## src/rtl/issue_perf_monitor.sv

```systemverilog
// issue_perf_monitor: issue-stage performance counters (reorder histogram, no-ISB stalls,
// per-channel occupancy utilisation and allocation period) with optional snapshot shadows.
// Ports:
//   i_clk, i_reset        clock, synchronous active-high reset
//   i_issue_valid/_dist   issued instruction and its reorder distance (0 = in order)
//   i_noisb_stall         issue stalled for lack of an ISB entry
//   i_occ                 per-channel occupancy, channel i at [i*OCC_BITS +: OCC_BITS]
//   i_clr_req             zero all counters and flush the input stage
//   i_snap_req            capture counters into the output shadows
//   o_reorders            issues with non-zero distance
//   o_reorder_hist        bin b (1-based) at [(b-1)*CTR_BITS +: CTR_BITS]
//   o_noisb_stalls        stall-cycle count
//   o_util                per-channel accumulated occupancy
//   o_alloc_period        per-channel 64-bit count of cycles with non-zero occupancy
//   o_snap_valid          one-cycle pulse following a snapshot request
module issue_perf_monitor #(
   parameter int NUM_BINS  = 15,
   parameter int DIST_BITS = 4,
   parameter int NUM_CH    = 2,
   parameter int OCC_BITS  = 5,
   parameter int CTR_BITS  = 44,
   parameter int SATURATE  = 1,
   parameter int SNAPSHOT  = 0
) (
   input  logic                         i_clk,
   input  logic                         i_reset,
   input  logic                         i_issue_valid,
   input  logic [DIST_BITS-1:0]         i_issue_dist,
   input  logic                         i_noisb_stall,
   input  logic [NUM_CH*OCC_BITS-1:0]   i_occ,
   input  logic                         i_clr_req,
   input  logic                         i_snap_req,
   output logic [CTR_BITS-1:0]          o_reorders,
   output logic [NUM_BINS*CTR_BITS-1:0] o_reorder_hist,
   output logic [CTR_BITS-1:0]          o_noisb_stalls,
   output logic [NUM_CH*CTR_BITS-1:0]   o_util,
   output logic [NUM_CH*64-1:0]         o_alloc_period,
   output logic                         o_snap_valid
);
   logic                       r_v, r_stall, r_snap_valid;
   logic [DIST_BITS-1:0]       r_dist;
   logic [NUM_CH*OCC_BITS-1:0] r_occ;
   logic [CTR_BITS-1:0]        r_reo, r_stalls, r_sh_reo, r_sh_stalls;
   logic [CTR_BITS-1:0]        r_hist [NUM_BINS];
   logic [CTR_BITS-1:0]        r_sh_hist [NUM_BINS];
   logic [CTR_BITS-1:0]        r_util [NUM_CH];
   logic [CTR_BITS-1:0]        r_sh_util [NUM_CH];
   logic [63:0]                r_alloc [NUM_CH];
   logic [63:0]                r_sh_alloc [NUM_CH];
   logic [31:0]                w_dist;
   logic                       w_reo;
   logic [NUM_BINS-1:0]        w_hit;
   // Overflow from a wide sum either clamps to all-ones or wraps, never partially.
   function automatic logic [CTR_BITS-1:0] f_add(input logic [CTR_BITS-1:0] a, input logic [CTR_BITS-1:0] b);
      logic [CTR_BITS:0] s;
      s = {1'b0, a} + {1'b0, b};
      return (SATURATE != 0 && s[CTR_BITS]) ? {CTR_BITS{1'b1}} : s[CTR_BITS-1:0];
   endfunction
   assign w_dist = 32'(r_dist);
   assign w_reo  = r_v && (r_dist != '0);
   // The last bin also absorbs every distance beyond the histogram range.
   always_comb begin
      w_hit = '0;
      for (int b = 0; b < NUM_BINS; b++)
         w_hit[b] = w_reo && ((b == NUM_BINS - 1) ? (w_dist >= 32'(NUM_BINS)) : (w_dist == 32'(b + 1)));
   end
   always_ff @(posedge i_clk) begin
      if (i_reset) begin
         r_v          <= 1'b0;
         r_stall      <= 1'b0;
         r_dist       <= '0;
         r_occ        <= '0;
         r_snap_valid <= 1'b0;
         r_reo        <= '0;
         r_stalls     <= '0;
         r_sh_reo     <= '0;
         r_sh_stalls  <= '0;
         for (int b = 0; b < NUM_BINS; b++) begin
            r_hist[b]    <= '0;
            r_sh_hist[b] <= '0;
         end
         for (int c = 0; c < NUM_CH; c++) begin
            r_util[c]     <= '0;
            r_sh_util[c]  <= '0;
            r_alloc[c]    <= '0;
            r_sh_alloc[c] <= '0;
         end
      end else begin
         r_snap_valid <= i_snap_req;
         // Shadows take the pre-update values, so a same-cycle clear cannot wipe them.
         if (SNAPSHOT != 0 && i_snap_req) begin
            r_sh_reo    <= r_reo;
            r_sh_stalls <= r_stalls;
            for (int b = 0; b < NUM_BINS; b++)
               r_sh_hist[b] <= r_hist[b];
            for (int c = 0; c < NUM_CH; c++) begin
               r_sh_util[c]  <= r_util[c];
               r_sh_alloc[c] <= r_alloc[c];
            end
         end
         if (i_clr_req) begin
            r_v      <= 1'b0;
            r_stall  <= 1'b0;
            r_dist   <= '0;
            r_occ    <= '0;
            r_reo    <= '0;
            r_stalls <= '0;
            for (int b = 0; b < NUM_BINS; b++)
               r_hist[b] <= '0;
            for (int c = 0; c < NUM_CH; c++) begin
               r_util[c]  <= '0;
               r_alloc[c] <= '0;
            end
         end else begin
            r_v      <= i_issue_valid;
            r_stall  <= i_noisb_stall;
            r_dist   <= i_issue_dist;
            r_occ    <= i_occ;
            r_reo    <= f_add(r_reo, CTR_BITS'(w_reo));
            r_stalls <= f_add(r_stalls, CTR_BITS'(r_stall));
            for (int b = 0; b < NUM_BINS; b++)
               r_hist[b] <= f_add(r_hist[b], CTR_BITS'(w_hit[b]));
            for (int c = 0; c < NUM_CH; c++) begin
               r_util[c]  <= f_add(r_util[c], CTR_BITS'(r_occ[c*OCC_BITS +: OCC_BITS]));
               r_alloc[c] <= r_alloc[c] + 64'(|r_occ[c*OCC_BITS +: OCC_BITS]);
            end
         end
      end
   end
   assign o_snap_valid   = r_snap_valid;
   assign o_reorders     = (SNAPSHOT != 0) ? r_sh_reo : r_reo;
   assign o_noisb_stalls = (SNAPSHOT != 0) ? r_sh_stalls : r_stalls;
   for (genvar b = 0; b < NUM_BINS; b++) begin : g_bin
      assign o_reorder_hist[b*CTR_BITS +: CTR_BITS] = (SNAPSHOT != 0) ? r_sh_hist[b] : r_hist[b];
   end
   for (genvar c = 0; c < NUM_CH; c++) begin : g_ch
      assign o_util[c*CTR_BITS +: CTR_BITS] = (SNAPSHOT != 0) ? r_sh_util[c] : r_util[c];
      assign o_alloc_period[c*64 +: 64]     = (SNAPSHOT != 0) ? r_sh_alloc[c] : r_alloc[c];
   end
endmodule

```

## config.mk

```make
export PLATFORM = asap7
export DESIGN_NAME = issue_perf_monitor
export DESIGN_NICKNAME = d
export VERILOG_FILES = /design/src/rtl/issue_perf_monitor.sv
export SDC_FILE = /design/constraint.sdc
export NUM_CORES = 2
export LEC_CHECK = 0
export ABC_AREA = 1
export ABC_CLOCK_PERIOD_IN_PS = 346
export BUFFER_PORTS_ARGS = -buffer_cell BUFx2_ASAP7_75t_R
export CAP_MARGIN = 20
export CORE_AREA = 2 2 56.9 29.7
export CORNER = BC
export DETAILED_ROUTE_END_ITERATION = 6
export DIE_AREA = 0 0 58.9 31.7
export PLACE_DENSITY_LB_ADDON = 0.3
export SETUP_SLACK_MARGIN = 5.0
export SLEW_MARGIN = 20
export SYNTH_ARGS = -nofsm -noshare
export SYNTH_HDL_FRONTEND = slang
export SYNTH_SLANG_ARGS = --single-unit
```

## constraint.sdc

```tcl
# times in ps, capacitances in fF
create_clock -name i_clk -period 346 [get_ports i_clk]
set_input_delay 17.3 -clock i_clk [delete_from_list [all_inputs] [get_ports i_clk]]
set_output_delay 17.3 -clock i_clk [all_outputs]
set_load 1 [all_outputs]
```

==> reports/metrics.yaml <==
layout:
  regArea_um2: 286
  nets: 8240
  layout-drive-gt1-share_pct: 30.9
  instances_no_fill: 8561
  area_growth_pct: 12.0
  n_antenna_cell: 0
  num-fill-cells: 7896
  multiInputGateArea_um2: 524
drt:
  route.detailed.drc: 0
  wire_per_inst_um: 2.94
  initialDrtViolationCount: 1550
  via_count: 69700
  drtAntennaViolNets: 0
  wirelength_um: 25200
  dr.pass1.iters: 4
  vias_per_cell: 8.14
grt:
  grt_overflow: 0
  grt_usage_pct: 15.4
  grt_max_degree: 80
  grt_pass1_wl_um: 36200
  first_global_vias: 58800
setup_path:
  critPathKind: "reg -> reg"
  rr_startpoint: "r_dist[2]"
  rr_worst_depth: 10
  cp_common_cell: "NAND2x2"
  rrSetupSlack_ps: 16
  critPathTopFamily: "simple AND/OR/NAND/NOR gates"
  slowest_delay_ps: 58
  critPathMaxFanout: 31
  path_cells: "INVx1 > NOR2x1 > NAND2x1 > NOR3x2 > NAND2x2 > NOR2x2 > NAND2x2 > OR4x1 > BUFx6f > AOI21x1"
  r2r_end: "r_hist[1][25]"
  critPathArrivalTime_ps: 393
  crit_slowest_cell: "DFFHQNx1"
  worst_setup_path_start_kind: "register"
  critPathBufInv: 2
  worstPathRequired_ps: 409
  endpoint_kind: "register"
timing:
  clock_skew_ps: 11.5
  hold_ws_ps: 13.2
  fmax_ghz: 3.03
  fin_crit_ps: 330
  max_slew_margin_pct: 24.1
  min_period_over_period_pct: 95.3
  setup_viol_count_final: 0
  worst_slew_pin_slew_ps: 243
  final_hold_viol_count: 0
  rsz0062_at_grt: "no"
  setup_tns_ps: 0
  slew_violations: 0
clock_network:
  cts-htree-levels: 2
  cts_resized: 0
  path_clk_slew_ps: 21
  cts_tree: "built"
  cts_buffer_depth: 3
  clk_latency_ps: 78
  cts_sinks: 981
  cts_inserted_buffers: 46
  cts_root_buf: "BUFx16f"
power_and_ir_drop:
  p_per_area_nw_per_um2: 8310
  combPwrFrac_pct: 2.6
  p_sw_uw: 1750
  p_int_uw: 6500
  clockPowerShare_pct: 45.6
  pwr-share-seq_pct: 51.8
  cellLeakagePower_uw: 0.641
  ir_drop_mv: 6.52
  swShare_pct: 21.2
yosys:
  synth.avg_cell_area_um2: 0.123
  syn_area_um2: 886
  syn_nets: 7222
  yosysSeqAreaShare_pct: 32.3
  synth-seq-cells: 981
  synthDistinctLibCells: 38
  yosys_warnings: 2
  syn_inst: 7199
die:
  die_h_um: 31.7
  die_area_um2: 1870
  io_pins: 985
  rows: 102
  initial_core_util_pct: 58.7
  die_w_um: 58.9
  coreArea_um2: 1510
worst_hold_path:
  holdCritStartpoint: "i_occ[8]"
  hold_path_end: "r_occ[8]"
  holdPathStages: 7
  hp-class: "in -> reg"
place:
  io_buffers: 984
  post-dp-hpwl_um: 20800
  place.gp.congestion: 0.648
  dp.cells: 8372
run:
  cap_viol_max_count: 0
run_status:
  status: "completed"
==> cells by family (layout without fill, tap and decap cells) <==
group | Yosys count | after routing | synth area share, %
adder cells (fa/ha/maj) | 4 | 4 | 0.0840
XOR/XNOR | 704 | 704 | 12.7
flip-flops | 981 | 981 | 32.3
AO/OA/AOI/OAI | 1126 | 1126 | 14.2
AND/OR/NAND/NOR | 2890 | 2890 | 32.2
buffers and inverters | 1494 | 2548 | 8.49
==> how the worst max path moves through the flow <==
stage	start	slack [ps]	to	depth (start not counted)
finish	r_dist[2]	16	r_hist[1][25]	10
global placement	r_dist[1]	27	o_reorders[18]	11
global route	r_dist[1]	12	o_reorders[18]	11
floorplan	r_util[0][0]	63	r_util[0][2]	11
CTS	r_dist[1]	29	o_reorders[31]	11
detailed placement	r_dist[1]	25	o_reorders[31]	11
==> metrics by stage <==
stage          worst slack, ps  cell area, um2  power, uW  utilization, %
2_1_floorplan             63.1             886       4590               -
3_3_place_gp              27.4             957       4610            63.4
3_5_place_dp              25.2             957       4610            63.4
4_1_cts                   29.1             992       8260            65.7
5_1_grt                   12.2             992       8370            65.7
6_report                  16.2             992       8250            65.7
==> worst min-delay path: stages <==
cell and delay (ps):
BUFx2 11, BUFx2 12, BUFx2 12, BUFx2 13, BUFx2 13, AND2x2 13, BUFx2 12
==> metal layers <==
metal	vias to the layer above	wire length, um	global-route usage (%)
M7	-	1	0
M6	2	2	0
M5	10	1140	3.27
M4	1099	3870	6.49
M3	6244	11000	29.0
M2	37300	9160	36.7
M1	25100	-	-
==> state kept, by name (all words and copies together), names as in the netlist <==
register	cells
r_util	88
r_occ	10
r_alloc	128
r_dist	4
r_hist	660
o_noisb_stalls	44
r_v	1
o_snap_valid	1
r_stall	1
o_reorders	44
==> Yosys cell counts, drive strengths merged <==
cell type  count  area (um2)
AND2         304        26.6
AND3         546        47.8
AND4         185        18.9
AND5          28        3.27
AO21          99        8.66
AO32           2       0.233
AOI21        735        85.7
AOI211         1       0.175
AOI22          1       0.146
BUF          205        18.6
DFFHQN       981         286
FA             3       0.612
INV         1289        56.6
MAJ            1       0.131
NAND2        564        50.2
NAND3        208        33.8
NOR2         709        62.8
NOR3          93        16.1
OA21         200        20.4
OA211          1       0.117
OAI21         87        10.1
OR2           19        1.66
OR3           11       0.962
OR4          204        20.8
OR5           19        2.22
XNOR2          3       0.481
XOR2         701         112
==> cell usage in the layout, fill, tap and decap left out, types with 205 or more instances in the layout <==
master / instances
AND2x2: 304
INVx1: 1276
NAND3x1: 205
NAND2x1: 549
BUFx2: 1093
XOR2x2: 701
DFFHQNx1: 981
AOI21x1: 735
AND3x1: 545
NOR2x1: 694
==> cell type report <==
| type | count | area share (%) |
|---|---|---|
| flip-flops and latches | 981 | 28.8 |
| multi-input cells | 4724 | 52.9 |
| inverters | 1289 | 5.70 |
| well taps | 308 | 0.905 |
| clock buffers | 70 | 2.51 |
| repair buffers | 1175 | 8.92 |
| clock inverters | 14 | 0.269 |
==> power groups by stage <==
stage / Clock (uW) / Combinational (uW) / Sequential, uW
CTS: 3770 / 211 / 4280
global placement: 0 / 185 / 4430
finish: 3760 / 213 / 4270
detailed placement: 0 / 186 / 4430
floorplan: 0 / 161 / 4430
global route: 3880 / 220 / 4270
==> repair_timing <==
action                                 CTS  global route
hold buffers                           105             0
setup buffers                            0             0
endpoints found under the hold margin   24             0
(Power assumes the default switching activity.)
